The PDK used here is ASAP7 with modified .lib files: the timing, capacitance and power values were changed, while the .lef, .gds and wire RC files are unchanged. All results below are for the modified .lib, and differ from what the original PDK gives.

==> config.mk <==
export PLATFORM = asap7
export DESIGN_NAME = decompress_row_sequencer
export DESIGN_NICKNAME = d
export VERILOG_FILES = /design/src/rtl/decompress_row_sequencer.sv
export SDC_FILE = /design/constraint.sdc
export NUM_CORES = 1
export LEC_CHECK = 0
export BC_NLDM_LIB_FILES = /design/modified/asap7sc7p5t_AO_RVT_FF_nldm_211120.lib /design/modified/asap7sc7p5t_INVBUF_RVT_FF_nldm_220122.lib /design/modified/asap7sc7p5t_OA_RVT_FF_nldm_211120.lib /design/modified/asap7sc7p5t_SIMPLE_RVT_FF_nldm_211120.lib /design/modified/asap7sc7p5t_SEQ_RVT_FF_nldm_220123.lib
export BUFFER_PORTS_ARGS = -buffer_cell BUFx2_ASAP7_75t_R
export CORE_UTILIZATION = 50
export CORNER = BC
export DETAILED_ROUTE_END_ITERATION = 10
export PLACE_DENSITY = 0.78
export SLEW_MARGIN = 5
export SYNTH_ARGS = -nofsm -noshare
export SYNTH_HDL_FRONTEND = slang
export SYNTH_SLANG_ARGS = --single-unit
==> constraint.sdc <==
# times in ps, capacitances in fF
create_clock -name clk -period 310 [get_ports clk]
set_clock_uncertainty 5 [all_clocks]
set_input_delay 46.5 -clock clk [delete_from_list [all_inputs] [get_ports clk]]
set_output_delay 46.5 -clock clk [all_outputs]
set_load 0.5 [all_outputs]
==> src/rtl/decompress_row_sequencer.sv <==
// rtl/decompress_row_sequencer.sv - streams compressed rows through one RLE row decompressor
//
// Purpose: for each of numRows rows, read a compressed word from srcBase+i,
// present it to the decompressor, pulse its clear, raise enable, wait for done
// (bounded by TIMEOUT cycles), then write the expanded word to dstBase+i.
//
// Ports:
//   clk, rst                    clock, synchronous active-high reset
//   start, numRows, srcBase,    job request; fields latched when start is
//   dstBase                     seen in IDLE
//   memRead, memAddr, memData   source buffer read (data one cycle after read)
//   decData, decRst, decEnable, decompressor handshake
//   decDone, decOut
//   wrEn, wrAddr, wrData        destination buffer write
//   busy, finished, error       job status (error is sticky until next start)
module decompress_row_sequencer #(
  parameter int ROW_SIZE    = 16,
  parameter int ADDR_WIDTH  = 10,
  parameter int COUNT_WIDTH = 10,
  parameter int TIMEOUT     = 64
) (
  input  logic                   clk,
  input  logic                   rst,
  input  logic                   start,
  input  logic [COUNT_WIDTH-1:0] numRows,
  input  logic [ADDR_WIDTH-1:0]  srcBase,
  input  logic [ADDR_WIDTH-1:0]  dstBase,
  output logic                   memRead,
  output logic [ADDR_WIDTH-1:0]  memAddr,
  input  logic [ROW_SIZE-1:0]    memData,
  output logic [ROW_SIZE-1:0]    decData,
  output logic                   decRst,
  output logic                   decEnable,
  input  logic                   decDone,
  input  logic [ROW_SIZE-1:0]    decOut,
  output logic                   wrEn,
  output logic [ADDR_WIDTH-1:0]  wrAddr,
  output logic [ROW_SIZE-1:0]    wrData,
  output logic                   busy,
  output logic                   finished,
  output logic                   error
);

  localparam int TW = (TIMEOUT > 1) ? $clog2(TIMEOUT) : 1;

  typedef enum logic [2:0] {
    IDLE, FETCH, WAIT_MEM, CLEAR, ARM, WAIT_DONE, WRITE, FINISH
  } state_t;

  state_t                 state_q, state_d;
  logic [COUNT_WIDTH-1:0] num_rows_q, num_rows_d;
  logic [COUNT_WIDTH-1:0] row_idx_q, row_idx_d;
  logic [ADDR_WIDTH-1:0]  src_q, src_d;
  logic [ADDR_WIDTH-1:0]  dst_q, dst_d;
  logic [TW-1:0]          tmo_q, tmo_d;

  logic                   mem_read_q, mem_read_d;
  logic [ADDR_WIDTH-1:0]  mem_addr_q, mem_addr_d;
  logic [ROW_SIZE-1:0]    dec_data_q, dec_data_d;
  logic                   dec_rst_q, dec_rst_d;
  logic                   dec_en_q, dec_en_d;
  logic                   wr_en_q, wr_en_d;
  logic [ADDR_WIDTH-1:0]  wr_addr_q, wr_addr_d;
  logic [ROW_SIZE-1:0]    wr_data_q, wr_data_d;
  logic                   busy_q, busy_d;
  logic                   finished_q, finished_d;
  logic                   error_q, error_d;

  always_comb begin
    state_d    = state_q;
    num_rows_d = num_rows_q;
    row_idx_d  = row_idx_q;
    src_d      = src_q;
    dst_d      = dst_q;
    tmo_d      = tmo_q;
    error_d    = error_q;
    dec_data_d = dec_data_q;
    mem_addr_d = mem_addr_q;
    wr_addr_d  = wr_addr_q;
    wr_data_d  = wr_data_q;

    case (state_q)
      IDLE: begin
        if (start) begin
          num_rows_d = numRows;
          src_d      = srcBase;
          dst_d      = dstBase;
          row_idx_d  = '0;
          error_d    = 1'b0;
          state_d    = (numRows == '0) ? FINISH : FETCH;
        end
      end
      FETCH:    state_d = WAIT_MEM;
      WAIT_MEM: begin
        dec_data_d = memData;
        state_d    = CLEAR;
      end
      CLEAR:    state_d = ARM;
      ARM: begin
        tmo_d   = '0;
        state_d = WAIT_DONE;
      end
      WAIT_DONE: begin
        if (decDone) begin
          state_d = WRITE;
        end else if (tmo_q == TW'(TIMEOUT - 1)) begin
          error_d = 1'b1;
          state_d = IDLE;
        end else begin
          tmo_d = tmo_q + 1'b1;
        end
      end
      WRITE: begin
        if (row_idx_q == num_rows_q - 1'b1) begin
          state_d = FINISH;
        end else begin
          row_idx_d = row_idx_q + 1'b1;
          state_d   = FETCH;
        end
      end
      FINISH:   state_d = IDLE;
      default:  state_d = IDLE;
    endcase

    // Outputs are registered, so they are decoded from the state being entered.
    mem_read_d = (state_d == FETCH);
    dec_rst_d  = (state_d == CLEAR);
    dec_en_d   = (state_d == WAIT_DONE);
    wr_en_d    = (state_d == WRITE);
    finished_d = (state_d == FINISH);
    busy_d     = (state_d != IDLE) && (state_d != FINISH);

    // Address uses the next-cycle base/index so the first row (bases still
    // on the inputs) and subsequent rows (index just incremented) both line up.
    if (state_d == FETCH) begin
      mem_addr_d = src_d + ADDR_WIDTH'(row_idx_d);
    end
    if (state_d == WRITE) begin
      wr_addr_d = dst_q + ADDR_WIDTH'(row_idx_q);
      wr_data_d = decOut;
    end
  end

  always_ff @(posedge clk) begin
    if (rst) begin
      state_q    <= IDLE;
      num_rows_q <= '0;
      row_idx_q  <= '0;
      src_q      <= '0;
      dst_q      <= '0;
      tmo_q      <= '0;
      mem_read_q <= 1'b0;
      mem_addr_q <= '0;
      dec_data_q <= '0;
      dec_rst_q  <= 1'b0;
      dec_en_q   <= 1'b0;
      wr_en_q    <= 1'b0;
      wr_addr_q  <= '0;
      wr_data_q  <= '0;
      busy_q     <= 1'b0;
      finished_q <= 1'b0;
      error_q    <= 1'b0;
    end else begin
      state_q    <= state_d;
      num_rows_q <= num_rows_d;
      row_idx_q  <= row_idx_d;
      src_q      <= src_d;
      dst_q      <= dst_d;
      tmo_q      <= tmo_d;
      mem_read_q <= mem_read_d;
      mem_addr_q <= mem_addr_d;
      dec_data_q <= dec_data_d;
      dec_rst_q  <= dec_rst_d;
      dec_en_q   <= dec_en_d;
      wr_en_q    <= wr_en_d;
      wr_addr_q  <= wr_addr_d;
      wr_data_q  <= wr_data_d;
      busy_q     <= busy_d;
      finished_q <= finished_d;
      error_q    <= error_d;
    end
  end

  assign memRead   = mem_read_q;
  assign memAddr   = mem_addr_q;
  assign decData   = dec_data_q;
  assign decRst    = dec_rst_q;
  assign decEnable = dec_en_q;
  assign wrEn      = wr_en_q;
  assign wrAddr    = wr_addr_q;
  assign wrData    = wr_data_q;
  assign busy      = busy_q;
  assign finished  = finished_q;
  assign error     = error_q;

endmodule
==> asap7_excerpts/config.mk <==
# Some lines of asap7/config.mk
# A value set with ?= is a default, which the design's own settings replace.
export DONT_USE_CELLS          = *x1p*_ASAP7* *xp*_ASAP7*
export DONT_USE_CELLS          += SDF* ICG*
export PLACE_DENSITY ?= 0.60
export MIN_ROUTING_LAYER       ?= M2
export MIN_CLK_ROUTING_LAYER   ?= M4
export MAX_ROUTING_LAYER       ?= M7
==> asap7_excerpts/tech.lef <==
# Some lines of asap7/lef/asap7_tech_1x_201209.lef
LAYER M1
  TYPE ROUTING ;
  DIRECTION VERTICAL ;
  PITCH 0.036 ;
  WIDTH 0.018 ;
END M1
LAYER M2
  TYPE ROUTING ;
  DIRECTION HORIZONTAL ;
  WIDTH 0.018 ;
  PITCH 0.045 0.036 ;
END M2
LAYER M3
  TYPE ROUTING ;
  DIRECTION VERTICAL ;
  PITCH 0.036 ;
  WIDTH 0.018 ;
END M3
LAYER M4
  TYPE ROUTING ;
  DIRECTION HORIZONTAL ;
  PITCH 0.048 ;
  WIDTH 0.024 ;
END M4
LAYER M5
  TYPE ROUTING ;
  DIRECTION VERTICAL ;
  PITCH 0.048 ;
  WIDTH 0.024 ;
END M5
LAYER M6
  TYPE ROUTING ;
  DIRECTION HORIZONTAL ;
  PITCH 0.064 ;
  WIDTH 0.032 ;
END M6
LAYER M7
  TYPE ROUTING ;
  DIRECTION VERTICAL ;
  PITCH 0.064 ;
  WIDTH 0.032 ;
  TYPE ROUTING ;
  DIRECTION VERTICAL ;
END M7
# Some lines of asap7/lef/asap7sc7p5t_28_R_1x_220121a.lef
SITE asap7sc7p5t
  CLASS CORE ;
  SIZE 0.054 BY 0.270 ;
END asap7sc7p5t
==> asap7_excerpts/setRC.tcl <==
# Some lines of asap7/setRC.tcl
# Resistance in kohm and capacitance in fF, per um of wire. Final timing uses extracted values instead.
set_layer_rc -layer M2 -resistance 4.62311E-02 -capacitance 1.84542E-01
set_layer_rc -layer M3 -resistance 3.63251E-02 -capacitance 1.53955E-01
set_layer_rc -layer M4 -resistance 2.03083E-02 -capacitance 1.89434E-01
set_layer_rc -layer M5 -resistance 1.93005E-02 -capacitance 1.71593E-01
set_layer_rc -layer M6 -resistance 1.18619E-02 -capacitance 1.76146E-01
set_layer_rc -layer M7 -resistance 1.25311E-02 -capacitance 1.47030E-01
set_wire_rc -signal -resistance 3.23151E-02 -capacitance 1.73323E-01
set_wire_rc -clock -resistance 5.13971E-02 -capacitance 1.44549E-01
==> asap7_excerpts/modified/cells.lib <==
/* modified .lib: these are not the original PDK's values */
/* An excerpt, not the whole library; the values are the modified ones that the flow read. Cells:
   for some kinds of gate, the type with the most total area after synthesis of run 1. Some cells of
   the worst setup path after layout of run 1 are included. Delay tables are given for some arcs of
   that path, cut to the rows and columns near its slews and loads. Of an arc's conditions, only
   those that set its delay on the path are kept. Further tables are examples, with their first few
   index points only. All files have the units and conditions of the first. Everything else is left
   out. */
/* /design/modified/asap7sc7p5t_AO_RVT_FF_nldm_211120.lib (modified) */
library (asap7sc7p5t_AO_RVT_FF_nldm_211120) {
  delay_model : table_lookup;
  capacitive_load_unit (1,ff);
  leakage_power_unit : "1pW";
  time_unit : "1ps";
  voltage_unit : "1V";
  nom_voltage : 0.77;
  lu_table_template (delay_template_7x7_x1) {
    variable_1 : input_net_transition;
    variable_2 : total_output_net_capacitance;
  }
  cell (AO21x1_ASAP7_75t_R) {
    area : 0.08748;
    leakage_power () {
      value : 196.836;
    }
    pin (Y) {
      direction : output;
      function : "(A1 * A2) + (B)";
      max_capacitance : 46.08;
    }
    pin (A1) {
      direction : input;
      capacitance : 0.76881;
      rise_capacitance : 0.76881;
      fall_capacitance : 0.75838;
    }
    pin (A2) {
      direction : input;
      capacitance : 0.786375;
      rise_capacitance : 0.786375;
      fall_capacitance : 0.786161;
    }
    pin (B) {
      direction : input;
      capacitance : 0.786734;
      rise_capacitance : 0.777254;
      fall_capacitance : 0.786734;
    }
  }
  cell (AO221x1_ASAP7_75t_R) {
    area : 0.1458;
    pin (Y) {
      direction : output;
      function : "(A1 * A2) + (B1 * B2) + (C)";
      max_capacitance : 46.08;
      timing () {
        related_pin : "A2";
        timing_sense : positive_unate;
        timing_type : combinational;
        when : "(A1 * B1 * !B2 * !C)";
        cell_fall (delay_template_7x7_x1) {
          index_1 ("20, 40");
          index_2 ("0.72, 1.44, 2.88");
          values ( \
            "22.9909, 25.4584, 29.5432", \
            "25.7003, 28.202, 32.3709" \
          );
        }
      }
    }
    pin (A1) {
      direction : input;
      capacitance : 0.650254;
      rise_capacitance : 0.640931;
      fall_capacitance : 0.650254;
    }
    pin (A2) {
      direction : input;
      capacitance : 0.607863;
      rise_capacitance : 0.604336;
      fall_capacitance : 0.607863;
    }
    pin (B1) {
      direction : input;
      capacitance : 0.707339;
      rise_capacitance : 0.707322;
      fall_capacitance : 0.707339;
    }
    pin (B2) {
      direction : input;
      capacitance : 0.666607;
      rise_capacitance : 0.666607;
      fall_capacitance : 0.660314;
    }
    pin (C) {
      direction : input;
      capacitance : 0.662671;
      rise_capacitance : 0.653093;
      fall_capacitance : 0.662671;
    }
  }
}
/* /design/modified/asap7sc7p5t_INVBUF_RVT_FF_nldm_220122.lib (modified) */
library (asap7sc7p5t_INVBUF_RVT_FF_nldm_211120) {
  lu_table_template (delay_template_7x7_x1) {
    variable_1 : input_net_transition;
    variable_2 : total_output_net_capacitance;
  }
  cell (BUFx2_ASAP7_75t_R) {
    area : 0.0729;
    leakage_power () {
      value : 106.984;
    }
    pin (Y) {
      direction : output;
      function : "A";
      max_capacitance : 92.16;
      timing () {
        related_pin : "A";
        timing_sense : positive_unate;
        timing_type : combinational;
        cell_rise (delay_template_7x7_x1) {
          index_1 ("5, 10");
          index_2 ("1.44, 2.88, 5.76");
          values ( \
            "9.75308, 11.5108, 14.6276", \
            "10.925, 12.6782, 15.797" \
          );
        }
      }
    }
    pin (A) {
      direction : input;
      capacitance : 0.703991;
      rise_capacitance : 0.703991;
      fall_capacitance : 0.703581;
    }
  }
  cell (INVx1_ASAP7_75t_R) {
    area : 0.04374;
    leakage_power () {
      value : 69.7987;
    }
    pin (Y) {
      direction : output;
      function : "!A";
      max_capacitance : 46.08;
      timing () {
        related_pin : "A";
        timing_sense : negative_unate;
        timing_type : combinational;
        cell_rise (delay_template_7x7_x1) {
          index_1 ("10, 20");
          index_2 ("1.44, 2.88");
          values ( \
            "5.43889, 7.80468", \
            "7.16385, 9.96607" \
          );
        }
      }
    }
    pin (A) {
      direction : input;
      capacitance : 0.923017;
      rise_capacitance : 0.922965;
      fall_capacitance : 0.923017;
    }
  }
}
/* /design/modified/asap7sc7p5t_OA_RVT_FF_nldm_211120.lib (modified) */
library (asap7sc7p5t_OA_RVT_FF_nldm_211120) {
  lu_table_template (delay_template_7x7_x1) {
    variable_1 : input_net_transition;
    variable_2 : total_output_net_capacitance;
  }
  power_lut_template (power_template_7x7_x1) {
    variable_1 : input_transition_time;
    variable_2 : total_output_net_capacitance;
  }
  cell (OA211x2_ASAP7_75t_R) {
    area : 0.11664;
    leakage_power () {
      value : 152.719;
    }
    pin (Y) {
      direction : output;
      function : "(A1 * B * C) + (A2 * B * C)";
      max_capacitance : 92.16;
      timing () {
        related_pin : "A2";
        timing_sense : positive_unate;
        timing_type : combinational;
        cell_rise (delay_template_7x7_x1) {
          index_1 ("5, 10");
          index_2 ("1.44, 2.88, 5.76");
          values ( \
            "11.7249, 13.526, 16.482", \
            "12.47, 14.2437, 17.2067" \
          );
        }
      }
      internal_power () {
        related_pin : "C";
        when : "(!A1 * A2 * B)";
        rise_power (power_template_7x7_x1) {
          index_1 ("5, 10, 20");
          index_2 ("1.44, 2.88, 5.76");
          values ( \
            "0.125773, 0.129061, 0.134122", \
            "0.124607, 0.127783, 0.132888", \
            "0.123159, 0.125843, 0.127408" \
          );
        }
      }
    }
    pin (A1) {
      direction : input;
      capacitance : 0.541166;
      rise_capacitance : 0.536639;
      fall_capacitance : 0.541166;
    }
    pin (A2) {
      direction : input;
      capacitance : 0.570419;
      rise_capacitance : 0.570067;
      fall_capacitance : 0.570419;
    }
    pin (B) {
      direction : input;
      capacitance : 0.437017;
      rise_capacitance : 0.437017;
      fall_capacitance : 0.430291;
    }
    pin (C) {
      direction : input;
      capacitance : 0.447261;
      rise_capacitance : 0.447261;
      fall_capacitance : 0.439142;
    }
  }
}
/* /design/modified/asap7sc7p5t_SIMPLE_RVT_FF_nldm_211120.lib (modified) */
library (asap7sc7p5t_SIMPLE_RVT_FF_nldm_250407) {
  lu_table_template (delay_template_7x7) {
    variable_1 : input_net_transition;
    variable_2 : total_output_net_capacitance;
  }
  power_lut_template (power_template_7x7) {
    variable_1 : input_transition_time;
    variable_2 : total_output_net_capacitance;
  }
  cell (AND2x2_ASAP7_75t_R) {
    area : 0.08748;
    cell_leakage_power : 179.123;
    leakage_power () {
      value : 179.123;
    }
    pin (Y) {
      direction : output;
      function : "(A * B)";
      max_capacitance : 92.16;
    }
    pin (A) {
      direction : input;
      capacitance : 0.678632;
      rise_capacitance : 0.678632;
      fall_capacitance : 0.665083;
    }
    pin (B) {
      direction : input;
      capacitance : 0.692413;
      rise_capacitance : 0.691367;
      fall_capacitance : 0.692413;
    }
  }
  cell (AND5x1_ASAP7_75t_R) {
    area : 0.11664;
    pin (Y) {
      direction : output;
      function : "(A * B * C * D * E)";
      max_capacitance : 368.64;
      timing () {
        related_pin : "B";
        timing_sense : positive_unate;
        timing_type : combinational;
        cell_rise (delay_template_7x7) {
          index_1 ("40, 80, 160");
          index_2 ("5.76, 11.52");
          values ( \
            "36.7623, 49.2434", \
            "40.6822, 53.3789", \
            "46.2803, 58.8992" \
          );
        }
      }
    }
    pin (A) {
      direction : input;
      capacitance : 0.678937;
      rise_capacitance : 0.676697;
      fall_capacitance : 0.678937;
    }
    pin (B) {
      direction : input;
      capacitance : 0.625247;
      rise_capacitance : 0.625247;
      fall_capacitance : 0.61309;
    }
    pin (C) {
      direction : input;
      capacitance : 0.623551;
      rise_capacitance : 0.623551;
      fall_capacitance : 0.61031;
    }
    pin (D) {
      direction : input;
      capacitance : 0.623165;
      rise_capacitance : 0.623165;
      fall_capacitance : 0.609198;
    }
    pin (E) {
      direction : input;
      capacitance : 0.672486;
      rise_capacitance : 0.672486;
      fall_capacitance : 0.657476;
    }
  }
  cell (MAJx2_ASAP7_75t_R) {
    area : 0.13122;
    cell_leakage_power : 244.909;
    leakage_power () {
      value : 244.909;
    }
    pin (Y) {
      direction : output;
      function : "(A * B) + (A * C) + (B * C)";
      max_capacitance : 92.16;
      timing () {
        related_pin : "A";
        timing_sense : positive_unate;
        timing_type : combinational;
        when : "(B * !C)";
        cell_fall (delay_template_7x7) {
          index_1 ("10, 20, 40");
          index_2 ("1.44, 2.88");
          values ( \
            "12.5351, 14.1111", \
            "14.4283, 15.9947", \
            "17.6213, 19.2411" \
          );
        }
      }
    }
    pin (A) {
      direction : input;
      capacitance : 0.765703;
      rise_capacitance : 0.765703;
      fall_capacitance : 0.765348;
    }
    pin (B) {
      direction : input;
      capacitance : 1.45081;
      rise_capacitance : 1.43799;
      fall_capacitance : 1.45081;
    }
    pin (C) {
      direction : input;
      capacitance : 1.24939;
      rise_capacitance : 1.24643;
      fall_capacitance : 1.24939;
    }
  }
  cell (NAND2x1_ASAP7_75t_R) {
    area : 0.08748;
    cell_leakage_power : 89.0878;
    leakage_power () {
      value : 89.0878;
    }
    pin (Y) {
      direction : output;
      function : "(!A) + (!B)";
      max_capacitance : 46.08;
      timing () {
        related_pin : "A";
        timing_sense : negative_unate;
        timing_type : combinational;
        cell_rise (delay_template_7x7) {
          index_1 ("5, 10");
          index_2 ("0.72, 1.44, 2.88");
          values ( \
            "6.5917, 8.29362, 11.6019", \
            "7.98488, 9.69697, 13.0278" \
          );
        }
      }
      internal_power () {
        related_pin : "B";
        rise_power (power_template_7x7) {
          index_1 ("5, 10, 20");
          index_2 ("0.72, 1.44, 2.88");
          values ( \
            "0.181294, 0.198213, 0.213694", \
            "0.165351, 0.18003, 0.197104", \
            "0.159715, 0.168496, 0.180277" \
          );
        }
      }
    }
    pin (A) {
      direction : input;
      capacitance : 1.64005;
      rise_capacitance : 1.64005;
      fall_capacitance : 1.58887;
    }
    pin (B) {
      direction : input;
      capacitance : 1.64244;
      rise_capacitance : 1.63999;
      fall_capacitance : 1.64244;
    }
  }
  cell (NOR2x1_ASAP7_75t_R) {
    area : 0.08748;
    cell_leakage_power : 69.7268;
    leakage_power () {
      value : 69.7268;
    }
    pin (Y) {
      direction : output;
      function : "(!A * !B)";
      max_capacitance : 46.08;
      timing () {
        related_pin : "A";
        timing_sense : negative_unate;
        timing_type : combinational;
        cell_rise (delay_template_7x7) {
          index_1 ("5, 10, 20");
          index_2 ("0.72, 1.44");
          values ( \
            "6.52121, 8.33682", \
            "7.69256, 9.56612", \
            "9.20163, 11.4354" \
          );
        }
      }
    }
    pin (A) {
      direction : input;
      capacitance : 1.28554;
      rise_capacitance : 1.24225;
      fall_capacitance : 1.28554;
    }
    pin (B) {
      direction : input;
      capacitance : 1.30294;
      rise_capacitance : 1.30294;
      fall_capacitance : 1.30063;
    }
  }
  cell (OR3x1_ASAP7_75t_R) {
    area : 0.08748;
    cell_leakage_power : 179.833;
    leakage_power () {
      value : 179.833;
    }
    pin (Y) {
      direction : output;
      function : "(A) + (B) + (C)";
      max_capacitance : 46.08;
      timing () {
        related_pin : "A";
        timing_sense : positive_unate;
        timing_type : combinational;
        cell_rise (delay_template_7x7) {
          index_1 ("5, 10, 20");
          index_2 ("0.72, 1.44, 2.88");
          values ( \
            "5.39219, 6.51569, 8.62153", \
            "6.15179, 7.27672, 9.3866", \
            "7.18934, 8.33047, 10.4693" \
          );
        }
      }
    }
    pin (A) {
      direction : input;
      capacitance : 0.699454;
      rise_capacitance : 0.699454;
      fall_capacitance : 0.69814;
    }
    pin (B) {
      direction : input;
      capacitance : 0.65611;
      rise_capacitance : 0.643562;
      fall_capacitance : 0.65611;
    }
    pin (C) {
      direction : input;
      capacitance : 0.691507;
      rise_capacitance : 0.677484;
      fall_capacitance : 0.691507;
    }
  }
  cell (XNOR2x2_ASAP7_75t_R) {
    area : 0.16038;
    cell_leakage_power : 188.325;
    leakage_power () {
      value : 188.325;
    }
    pin (Y) {
      direction : output;
      function : "(A * B) + (!A * !B)";
      max_capacitance : 92.16;
      timing () {
        related_pin : "A";
        timing_sense : non_unate;
        timing_type : combinational;
        cell_rise (delay_template_7x7) {
          index_1 ("10, 20");
          index_2 ("1.44, 2.88");
          values ( \
            "15.7613, 17.3977", \
            "17.2173, 18.8516" \
          );
        }
      }
    }
    pin (A) {
      direction : input;
      capacitance : 1.17964;
      rise_capacitance : 1.17265;
      fall_capacitance : 1.17964;
    }
    pin (B) {
      direction : input;
      capacitance : 1.10563;
      rise_capacitance : 1.10563;
      fall_capacitance : 1.00086;
    }
  }
}
/* /design/modified/asap7sc7p5t_SEQ_RVT_FF_nldm_220123.lib (modified) */
library (asap7sc7p5t_SEQ_RVT_FF_nldm_220123) {
  lu_table_template (delay_template_7x7) {
    variable_1 : input_net_transition;
    variable_2 : total_output_net_capacitance;
  }
  power_lut_template (passive_power_template_7x1) {
    variable_1 : input_transition_time;
  }
  cell (DFFHQNx1_ASAP7_75t_R) {
    area : 0.2916;
    leakage_power () {
      value : 298.382;
    }
    pin (QN) {
      direction : output;
      function : "IQN";
      max_capacitance : 46.08;
      timing () {
        related_pin : "CLK";
        timing_sense : non_unate;
        timing_type : rising_edge;
        cell_rise (delay_template_7x7) {
          index_1 ("10, 20, 40, 80");
          index_2 ("5.76, 11.52");
          values ( \
            "42.5674, 55.3446", \
            "44.631, 57.3966", \
            "47.5982, 60.3636", \
            "51.4591, 64.2164" \
          );
        }
      }
    }
    pin (CLK) {
      direction : input;
      capacitance : 0.751694;
      rise_capacitance : 0.745127;
      fall_capacitance : 0.751694;
      internal_power () {
        when : "(!D * !QN)";
        fall_power (passive_power_template_7x1) {
          index_1 ("5, 10");
          values ( \
            "0.394167, 0.390985" \
          );
        }
      }
    }
    pin (D) {
      direction : input;
      capacitance : 0.894744;
      rise_capacitance : 0.894744;
      fall_capacitance : 0.891729;
    }
    ff (IQN,IQNN) {
      clocked_on : "CLK";
      next_state : "!D";
    }
  }
}
# results with the modified .lib
# == Cells and area after synthesis of run 1, for the excerpt's cell types ==
# synth_cell_usage
lib_cell,count,area_um2
DFFHQNx1,108,31.493
OA211x2,82,9.564
NAND2x1,59,5.161
INVx1,94,4.112
AO21x1,41,3.587
XNOR2x2,22,3.528
NOR2x1,34,2.974
BUFx2,40,2.916
OR3x1,26,2.274
AND2x2,21,1.837
MAJx2,13,1.706
AO221x1,1,0.146
AND5x1,1,0.117
other types (27),122,15.396
all cells,664,84.812

# == Worst setup path after layout of run 1, arc by arc ==
# With extracted wires. A load is pins plus wire; the timer also models wire resistance, so a delay can differ from the table's value at that load.
# layout_path_start
kind,register to register
launch_clock_arrival_ps,41.8
# layout_path_arcs
lib_cell,arc,edges,wire_delay_in_ps,input_transition_ps,fanout,load_cap_fF,cell_delay_ps
DFFHQNx1,CLK -> QN,rise -> rise,0.0,24.7,7,6.94,47.7
AND5x1,B -> Y,rise -> rise,0.4,40.1,3,4.51,33.8
XNOR2x2,A -> Y,rise -> fall,0.7,27.4,1,1.78,21.5
NAND2x1,A -> Y,fall -> rise,0.2,7.1,2,2.51,11.3
AOI211x1,B -> Y,rise -> fall,0.2,17.1,2,1.82,12.3
AO21x1,A2 -> Y,fall -> fall,0.2,25.6,5,3.89,25.6
AO221x1,A2 -> Y,fall -> fall,0.5,22.6,3,2.37,28.3
INVx1,A -> Y,fall -> rise,0.2,16.7,1,1.96,7.5
FAx1,CI -> CON,rise -> fall,0.1,10.0,2,2.26,11.6
MAJx2,A -> Y,fall -> fall,0.2,19.0,2,1.37,14.1
OA211x2,A2 -> Y,fall -> fall,0.1,5.5,1,0.70,13.0
OA22x2,B2 -> Y,fall -> fall,0.1,5.7,2,2.81,13.2
NOR2x1,A -> Y,fall -> rise,0.2,7.6,1,1.26,8.5
XNOR2x2,A -> Y,rise -> rise,0.1,10.7,1,0.62,14.9
OA211x2,A2 -> Y,rise -> rise,0.0,4.7,1,0.97,11.1
# layout_path_end
t_arrival_ps,319.6
required_ps,340.1
path_slack_ps,20.5

# results with the modified .lib
==> out/qor.yml, run 1 <==
route:
  wl_m4_um: 146
  vias_per_cell: 6.99
  wl_per_cell_um: 1.89
  drt_iter0_markers: 124
  ant_nets: 0
  vias: 6084
  wl_mm: 1.65
  drc: 0
  firstDrtPassIters: 4
  m2_length_um: 617
  m3_length_um: 807
timing:
  finalCritPeriodShare: 0.934
  fmax_mhz: 3450
  relSlewSlack: 0.513
  drv_slew: 0
  finalSetupTns_ps: 0
  rsz0062_at_grt: "no"
  setup_viol: 0
  finalCriticalPeriod_ps: 289
  worst_slew_pin_slew_ps: 156
  hold_violations: 0
  timing.hold.ws_ps: 9.03
  fin_ws_ps: 20.5
synth:
  synth.avg_cell_area_um2: 0.128
  synth.top_cell.area_share: 0.371
  synth_async_sr_flop_share: 0
  synth_cells: 664
  seq_area_frac_synth: 0.371
  synth_nets: 734
  yosys_register_bits: 108
  synth_flop_cell: "DFFHQNx1"
  synth_top_cell_by_area: "DFFHQNx1"
  synthDistinctLibCells: 40
  yosys_warnings: 1
  ys_top_cells_by_area: "DFFHQNx1 37%, OA211x2 11%, NAND2x1 6.1%"
  syn-cell-area_um2: 84.8
floorplan:
  dieWidth_um: 15.0
  fp.dieH_um: 15.0
  start_util: 0.516
  io_pins: 125
  rows: 47
  dieArea_um2: 226
  core_um2: 164
critical_path:
  cp_data_arrival_time_ps: 320
  critPathCaptureType: "flop"
  crit_fanout: 7
  critPathLaunchType: "flop"
  critPathRequiredTime_ps: 340
  crit_type: "flop to flop"
  slowest_delay_ps: 48
  crit_chain: "AND5x1 > XNOR2x2 > NAND2x1 > AOI211x1 > AO21x1 > AO221x1 > INVx1 > FAx1 > MAJx2 > OA211x2 > OA22x2 > NOR2x1 > XNOR2x2 > OA211x2"
  critPathTopFamily: "compound AO/OA/AOI/OAI gates"
  crit_buf_inv: 1
  cp_slowest_cell: "DFFHQNx1"
grt:
  grt_max_degree: 41
  grt-ovfl-total: 0
  grt_usage: 0.0895
  grt_pass1_vias: 5701
  grt_pass1_wl_mm: 2.66
flow_run:
  drv_cap: 0
clock_tree:
  numClockSinks: 108
  numCtsBuffers: 9
  cts_htree_levels: 3
  cts_tree: "built"
  path_clk_slew_ps: 25
  cts_hold_buffers: 0
  cts_resized: 0
  clk_latency_ps: 42
  postCtsSetupBuffers: 0
  clock_path_buffers: 2
  cts-root-buf: "BUFx4"
hold_path:
  hp-class: "input pin to flop"
cells_and_area:
  final_layout_size_suffix_gt1_frac: 0.452
  flow.area_growth_from_synthesis_pct: 14.6
  fin_nets: 842
  diodes: 0
  fin_cells: 871
placed_design:
  pre_cts_slack_ps: 22.7
  port_buffers: 124
  placedCellCount: 855
  dpl.hpwl_mm: 1.26
  gp_congestion: 0.573
run_status:
  status: "finished clean"
pwr:
  peakVddDrop_v: 0.00378
  p_leak_uw: 0.112
  power_density_nw_per_um2: 12700
final cells by class:
class	count	area, µm²
multi-input combinational	420	46.1
sequential	108	31.5
clock inverter	7	1.40
inverter	94	4.11
clock buffer	9	0.919
timing repair buffer	139	10.4
tap	94	2.74
fill	813	67.3
final timing paths:
| path | from | endpoint | slack, ps | cells after the start |
|---|---|---|---|---|
| hold reg to reg | src_q[0]$_SDFF_PP0_ | src_q[0]$_SDFF_PP0_ | 32 | 2 |
| setup reg to reg | num_rows_q[1]$_SDFFE_PP0P_ | memAddr[6]$_SDFFE_PP0P_ | 21 | 14 |
| hold / removal | dstBase[1] | dst_q[1]$_SDFFE_PP0P_ | 9 | 2 |
| setup / recovery | num_rows_q[1]$_SDFFE_PP0P_ | memAddr[6]$_SDFFE_PP0P_ | 21 | 14 |
cell usage after synthesis (all sizes together), types with 2 or more instances:
| library cell | count |
|---|---|
| AND5 | 2 |
| XOR2 | 19 |
| MAJ | 13 |
| OA21 | 19 |
| OA211 | 82 |
| INV | 94 |
| AO22 | 3 |
| OR4 | 7 |
| AOI211 | 3 |
| OR2 | 11 |
| BUF | 42 |
| AOI21 | 7 |
| OR3 | 26 |
| XNOR2 | 25 |
| NAND2 | 59 |
| AND3 | 15 |
| OR5 | 4 |
| OAI21 | 9 |
| DFFHQN | 108 |
| AO21 | 42 |
| AND2 | 21 |
| FA | 4 |
| AO211 | 2 |
| NOR2 | 35 |
| AND4 | 4 |
report_power, final:
part	internal [µW]	switching, µW	leakage [µW]
Clock	65.1	277	0.00240
Sequential	347	71.8	0.0349
Combinational	174	298	0.0742
routing by layer:
layer  GRT usage  share of wire
M2         0.200           0.37
M3         0.178           0.49
M4        0.0273          0.089
M5        0.0309          0.047
M6             0              0
M7             0              0
sequential cells by signal (all words and copies together), names as in the netlist:
| register | cells |
|---|---|
| decEnable | 1 |
| wrData | 16 |
| wrEn | 1 |
| memAddr | 10 |
| dst_q | 10 |
| src_q | 10 |
| row_idx_q | 10 |
| decRst | 1 |
| busy | 1 |
| wrAddr | 10 |
| state_q | 3 |
| memRead | 1 |
| error | 1 |
| finished | 1 |
| tmo_q | 6 |
| decData | 16 |
| num_rows_q | 10 |
placed cells by master, fill, tap and decap left out, types with 2 or more instances in the layout:
cell type / netlist / layout
XNOR2x2: 22 / 22
AND4x1: 4 / 4
AOI211x1: 3 / 3
BUFx3: 2 / 14
OR5x1: 4 / 4
XNOR2x1: 3 / 3
DFFHQNx1: 108 / 108
OR3x1: 26 / 26
OA21x2: 19 / 19
AOI21x1: 7 / 7
OAI21x1: 9 / 9
INVx1: 94 / 94
OR2x2: 11 / 11
AO21x1: 41 / 41
MAJx2: 13 / 13
FAx1: 4 / 4
OR4x1: 7 / 7
OA211x2: 82 / 82
AND3x1: 14 / 14
NOR2x1: 34 / 34
AO211x2: 2 / 2
BUFx4: 0 / 9
NAND2x1: 59 / 59
INVx6: 0 / 2
XOR2x2: 18 / 18
AND2x2: 21 / 21
AO22x1: 3 / 3
BUFx2: 40 / 124
through the flow:
stage          cell area (µm²)  utilization  power [µW]
2_1_floorplan             84.8            -         812
3_3_place_gp              94.9        0.577         893
3_5_place_dp              94.9        0.577         902
4_1_cts                   97.2        0.591        1240
5_1_grt                   97.2        0.591        1280
6_report                  97.2        0.591        1230
logic make-up (layout without fill, tap and decap cells):
group | Yosys count | in the layout | share of synthesized area
adders and majority gates | 17 | 17 | 0.0297
AOI/OAI and AO/OA | 173 | 173 | 0.230
and+or+nand+nor | 186 | 186 | 0.200
buffers and inverters | 136 | 249 | 0.0849
DFF | 108 | 108 | 0.371
xor gates and xnor gates | 44 | 44 | 0.0839
No activity file was read; power rests on OpenSTA's default activity.
==> run 2, diff against run 1 <==
--- a/config.mk
+++ b/config.mk
@@ -5,8 +5,10 @@
 export SDC_FILE = /design/constraint.sdc
 export NUM_CORES = 1
 export LEC_CHECK = 0
+export ABC_AREA = 1
 export BC_NLDM_LIB_FILES = /design/modified/asap7sc7p5t_AO_RVT_FF_nldm_211120.lib /design/modified/asap7sc7p5t_INVBUF_RVT_FF_nldm_220122.lib /design/modified/asap7sc7p5t_OA_RVT_FF_nldm_211120.lib /design/modified/asap7sc7p5t_SIMPLE_RVT_FF_nldm_211120.lib /design/modified/asap7sc7p5t_SEQ_RVT_FF_nldm_220123.lib
 export BUFFER_PORTS_ARGS = -buffer_cell BUFx2_ASAP7_75t_R
+export CORE_MARGIN = 0.5
 export CORE_UTILIZATION = 50
 export CORNER = BC
 export DETAILED_ROUTE_END_ITERATION = 10
# results with the modified .lib
==> out/qor.yml, run 2 <==
grt:
  grt-ovfl-total: 0
  grt_pass1_vias: 6057
  grt_pass1_wl_mm: 2.78
  grt_usage: 0.102
  grt_max_degree: 55
critical_path:
  cp_data_arrival_time_ps: 295
  crit_chain: "INVx3 > OR3x2 > OR3x2 > XOR2x2 > OAI21x1 > OR4x2 > INVx2 > OAI21x1 > INVx1 > OAI21x1 > INVx1 > FAx1 > INVx1 > OAI21x1 > INVx1 > OAI21x1 > OAI21x1 > INVx1 > OAI21x1 > INVx1 > OAI21x1 > OAI21x1 > INVx2"
  critPathLaunchType: "flop"
  critPathRequiredTime_ps: 342
  cpMostUsedCell: "OAI21x1"
  startpoint: "num_rows_q[0]$_SDFFE_PP0P_"
  r2r_start: "num_rows_q[0]$_SDFFE_PP0P_"
  crit_type: "flop to flop"
  crit_fanout: 10
  critPathTopFamily: "compound AO/OA/AOI/OAI gates"
  slowest_delay_ps: 53
  critPathCaptureType: "flop"
  cp_slowest_cell: "DFFHQNx1"
  crit_buf_inv: 9
clock_tree:
  cts_htree_levels: 3
  postCtsSetupBuffers: 0
  path_clk_slew_ps: 27
  numClockSinks: 108
  cts_resized: 0
  clock_path_buffers: 2
  numCtsBuffers: 9
  cts_tree: "built"
  cts-root-buf: "BUFx4"
  clk_latency_ps: 44
  cts_hold_buffers: 0
floorplan:
  fp.dieH_um: 14.5
  dieArea_um2: 211
  rows: 49
  core_um2: 178
  start_util: 0.515
  io_pins: 125
  dieWidth_um: 14.5
pwr:
  swShare: 0.516
  combPwrFrac: 0.321
  p_clk_frac: 0.354
  power_density_nw_per_um2: 10200
  p_leak_uw: 0.121
  peakVddDrop_v: 0.00394
  p_int_uw: 517
  power.net_switching_uw: 553
  power_frac_seq: 0.325
synth:
  synth.avg_cell_area_um2: 0.114
  synthTopCellsByCount: "201 x INVx1, 108 x DFFHQNx1, 74 x AO21x1"
  synth_async_sr_flop_share: 0
  synth-xor-area-share: 0.0601
  synthAdderAreaFrac: 0.0132
  synth_top_cell_by_area: "DFFHQNx1"
  synth_flop_cell: "DFFHQNx1"
  seq_area_frac_synth: 0.344
  synth_cells: 802
  synth_nets: 872
  synthDistinctLibCells: 41
  synth_comb_area_leader: "compound AO/OA/AOI/OAI gates"
  yosys_warnings: 1
  yosysMostFrequentCell: "INVx1"
  ys_top_cells_by_area: "DFFHQNx1 34%, INVx1 9.6%, OAI21x1 9.2%"
  yosys.area_share.simple: 0.162
  synth_compound_area_frac: 0.287
  syn-cell-area_um2: 91.7
  synth.top_cell.area_share: 0.344
  yosys_register_bits: 108
route:
  wl_mm: 1.72
  vias_per_cell: 6.56
  ant_nets: 0
  drc: 0
  wl_per_cell_um: 1.69
  drt_iter0_markers: 174
  vias: 6674
  firstDrtPassIters: 3
cells_and_area:
  regArea_um2: 31.5
  fillers: 980
  layout_commonest_cell: "INVx1"
  final_cell_mix: "201 x INVx1, 124 x BUFx2, 108 x DFFHQNx1"
  final_util: 0.590
  flow.area_growth_from_synthesis_pct: 14.4
  diodes: 0
  fin_nets: 984
  final_layout_size_suffix_gt1_frac: 0.359
  multi_input_comb_area_um2: 47.9
flow_run:
  drv_cap: 0
hold_path:
  hp-class: "input pin to flop"
  hp-start: "dstBase[8]"
placed_design:
  port_buffers: 124
  dpl.hpwl_mm: 1.33
  gp_congestion: 0.566
timing:
  hold_violations: 0
  relSlewSlack: 0.752
  setup_viol: 0
  worst_slew_pin_slew_ps: 79.3
  drv_slew: 0
  finalCritPeriodShare: 0.849
  finalSetupTns_ps: 0
  rsz0062_at_grt: "no"
  finalCriticalPeriod_ps: 263
  fmax_mhz: 3800
run_status:
  status: "finished clean"
==> run 2: power by group through the flow <==
stage               logic [µW]  registers [µW]  clock network (µW)
finish                     344             348                 378
detailed placement         344             360                   0
global route               364             351                 397
floorplan                  289             357                   0
global placement           341             359                   0
CTS                        345             348                 382
==> run 2: final timing paths <==
path	depth (start not counted)	to	slack, ps
worst max-delay path	23	memAddr[8]$_SDFFE_PP0P_	47
worst min-delay path	2	dst_q[8]$_SDFFE_PP0P_	4
worst max register to register	23	memAddr[8]$_SDFFE_PP0P_	47
worst min register to register	2	tmo_q[1]$_SDFFE_PP0P_	31
==> run 2: cell families after synthesis <==
kind of cell             after synthesis
flip-flops                           108
AO/OA/AOI/OAI                        246
AND/OR/NAND/NOR                      161
buffers and inverters                246
XOR/XNOR                              34
adder cells (fa/ha/maj)                7
==> run 2: metal layers <==
layer | GRT usage | routed length [µm] | vias up | share of wire
M1 | - | - | 2740 | -
M2 | 0.249 | 683 | 3531 | 0.40
M7 | 0 | 0 | - | 0
M5 | 0.0242 | 36 | 0 | 0.021
M6 | 0 | 0 | 0 | 0
M3 | 0.197 | 804 | 350 | 0.47
M4 | 0.0265 | 192 | 53 | 0.11
==> run 2: metrics by stage <==
stage          setup slack, ps  cells  hold WS (ps)  power [µW]  area (µm²)
6_report                  46.9   1017          4.45        1070         105
3_5_place_dp              49.5   1001          30.4         704         102
5_1_grt                   36.4   1017          2.17        1110         105
4_1_cts                   49.3   1017          3.83        1080         105
3_3_place_gp              52.3   1001          30.1         700         102
2_1_floorplan             60.2    802          29.5         646        91.7
==> run 2: cell type report <==
| class | count | share of cell area |
|---|---|---|
| Multi-Input combinational cell | 448 | 0.457 |
| Clock inverter | 6 | 0.0175 |
| Clock buffer | 10 | 0.0118 |
| Tap cell | 98 | 0.0272 |
| Sequential cell | 108 | 0.300 |
| Inverter | 212 | 0.0901 |
| Timing Repair Buffer | 135 | 0.0965 |
==> run 2: worst register-to-register path: stages, from the launching register on <==
cell and delay (ps):
DFFHQNx1 53, INVx3 7, OR3x2 16, OR3x2 17, XOR2x2 18, OAI21x1 13
OR4x2 23, INVx2 7, OAI21x1 5, INVx1 6, OAI21x1 6, INVx1 6
FAx1 8, INVx1 7, OAI21x1 8, INVx1 5, OAI21x1 6, OAI21x1 8
INVx1 5, OAI21x1 7, INVx1 5, OAI21x1 6, OAI21x1 6, INVx2 3
==> run 3, diff against run 2 <==
==> constraint.sdc (replaced) <==
# times in ps, capacitances in fF
create_clock -name clk -period 265 [get_ports clk]
set_clock_uncertainty 5 [all_clocks]
set_input_delay 39.75 -clock clk [delete_from_list [all_inputs] [get_ports clk]]
set_output_delay 39.75 -clock clk [all_outputs]
set_load 0.5 [all_outputs]
# results with the modified .lib
==> out/qor.yml, run 3 (synthesized netlist as in run 2, its figures left out) <==
run_status:
  status: "finished clean"
critical_path:
  r2r_setup_slack_ps: 7
  r2r_start: "num_rows_q[1]$_SDFFE_PP0P_"
  worst_r2r_path_depth: 23
  critPathRequiredTime_ps: 297
  crit_chain: "INVx1 > OR3x2 > OR3x2 > XOR2x2 > OAI21x1 > OR4x2 > INVx2 > OAI21x1 > INVx1 > OAI21x1 > INVx1 > FAx1 > INVx1 > OAI21x1 > INVx1 > OAI21x1 > OAI21x1 > INVx1 > OAI21x1 > INVx1 > OAI21x1 > OAI21x1 > INVx2"
  cp_slowest_cell: "DFFHQNx1"
  r2r-end: "memAddr[8]$_SDFFE_PP0P_"
  cp_data_arrival_time_ps: 290
  crit_fanout: 7
  crit_type: "flop to flop"
  critPathCaptureType: "flop"
  slowest_delay_ps: 46
  critPathLaunchType: "flop"
  cpMostUsedCell: "OAI21x1"
cells_and_area:
  fillers: 999
  flow.area_growth_from_synthesis_pct: 19.0
  final_cell_mix: "201 x INVx1, 170 x BUFx2, 108 x DFFHQNx1"
  fin_nets: 1043
  layout_commonest_cell: "INVx1"
  diodes: 0
  final_layout_size_suffix_gt1_frac: 0.398
  final_util: 0.613
pwr:
  combPwrFrac: 0.334
  power_density_nw_per_um2: 11600
  peakVddDrop_v: 0.00385
  power_frac_seq: 0.322
  power.net_switching_uw: 665
  p_int_uw: 597
  p_clk_frac: 0.344
  p_leak_uw: 0.125
  swShare: 0.527
clock_tree:
  cts_htree_levels: 3
  cts-root-buf: "BUFx4"
  cts_tree: "built"
  clock_path_buffers: 2
  postCtsSetupBuffers: 0
  path_clk_slew_ps: 28
  cts_resized: 0
  numClockSinks: 108
  numCtsBuffers: 9
  clk_latency_ps: 44
floorplan:
  fp.dieH_um: 14.5
  dieWidth_um: 14.5
  dieArea_um2: 211
  start_util: 0.515
  core_um2: 178
  rows: 49
  io_pins: 125
route:
  ant_nets: 0
  vias: 6896
  wl_mm: 1.76
  highest_layer: "M5"
  vias_per_cell: 6.41
  wl_m4_um: 174
  m3_length_um: 837
  m2_length_um: 707
  wl_per_cell_um: 1.63
  firstDrtPassIters: 4
  drc: 0
  drt_iter0_markers: 138
grt:
  grt_pass1_wl_mm: 2.82
  grt-ovfl-total: 0
  grt_max_degree: 56
  grt_pass1_vias: 6206
  grt_usage: 0.103
timing:
  setup_viol: 0
  timing.hold.ws_ps: 1.72
  finalCritPeriodShare: 0.973
  relSlewSlack: 0.540
  hold_violations: 0
  finalCriticalPeriod_ps: 258
  worst_slew_pin_slew_ps: 147
  fmax_mhz: 3880
  rsz0062_at_grt: "no"
  drv_slew: 0
  finalSetupTns_ps: 0
  fin_ws_ps: 7.12
flow_run:
  drv_cap: 0
placed_design:
  pre_cts_slack_ps: 10.1
  port_buffers: 124
  dpl.hpwl_mm: 1.31
  gp_congestion: 0.571
hold_path:
  min_path_cells: 2
  holdPathEnd: "decData[13]$_SDFFE_PP0P_"
  hp-class: "input pin to flop"
  hp-start: "memData[13]"
run 3: cell types whose count changed in the layout (fill, tap and decap cells not counted):
cell          delta
BUFx2           +46
BUFx3           +13
CKINVDCx10       -2
CKINVDCx6p67     +2
INVx11           +2
BUFx16f          -1
CKINVDCx5p33     -1
INVx5            +1
INVx6            -1
run 3: worst max path at each step:
stage,startpoint,to
after floorplan,num_rows_q[0]$_SDFFE_PP0P_,memAddr[8]$_SDFFE_PP0P_
after global placement,num_rows_q[0]$_SDFFE_PP0P_,memAddr[8]$_SDFFE_PP0P_
after detailed placement,num_rows_q[1]$_SDFFE_PP0P_,memAddr[8]$_SDFFE_PP0P_
after CTS,num_rows_q[1]$_SDFFE_PP0P_,memAddr[8]$_SDFFE_PP0P_
after global routing,num_rows_q[1]$_SDFFE_PP0P_,memAddr[8]$_SDFFE_PP0P_
final,num_rows_q[1]$_SDFFE_PP0P_,memAddr[8]$_SDFFE_PP0P_
run 3: worst max-delay path: cells and delay by family, from the launching register on:
| kind | cells | cell delay, ps |
|---|---|---|
| adders and majority gates | 1 | 8 |
| AOI/OAI and AO/OA | 9 | 60 |
| xor gates and xnor gates | 1 | 18 |
| and+or+nand+nor | 3 | 54 |
| DFF | 1 | 46 |
| buffers and inverters | 9 | 55 |
run 3: per-layer routing:
metal  global-route usage  up-vias
M6                      0        0
M4                 0.0237       49
M2                  0.252     3650
M5                 0.0270        0
M1                      -     2861
M7                      0        -
M3                  0.198      336
run 3: layout make-up:
type / instances / area (µm²) / share of cell area
multi-input cells: 448 / 47.9 / 0.439
flip-flops and latches: 108 / 31.5 / 0.289
repair buffers: 194 / 14.6 / 0.134
inverters: 212 / 9.45 / 0.0866
well taps: 98 / 2.86 / 0.0262
clock inverters: 7 / 1.88 / 0.0172
clock buffers: 9 / 0.919 / 0.00842
run 3: timing repair:
action / 4_1_cts / 5_1_grt
hold buffers: 25 / 21
endpoints found under the hold margin: 25 / 21
endpoints found under the setup margin: 0 / 0
run 3: metrics by stage:
step / total power [µW] / cells / instance area [µm²]
after global routing: 1310 / 1076 / 109
after floorplan: 755 / 802 / 91.7
after CTS: 1260 / 1055 / 108
after global placement: 824 / 1014 / 103
final: 1260 / 1076 / 109
after detailed placement: 827 / 1014 / 103
run 3: power groups by stage:
stage               logic (µW)  clock network (µW)  registers, µW
floorplan                  338                   0            417
global placement           405                   0            419
detailed placement         408                   0            420
CTS                        416                 438            406
global route               444                 454            409
finish                     421                 435            406
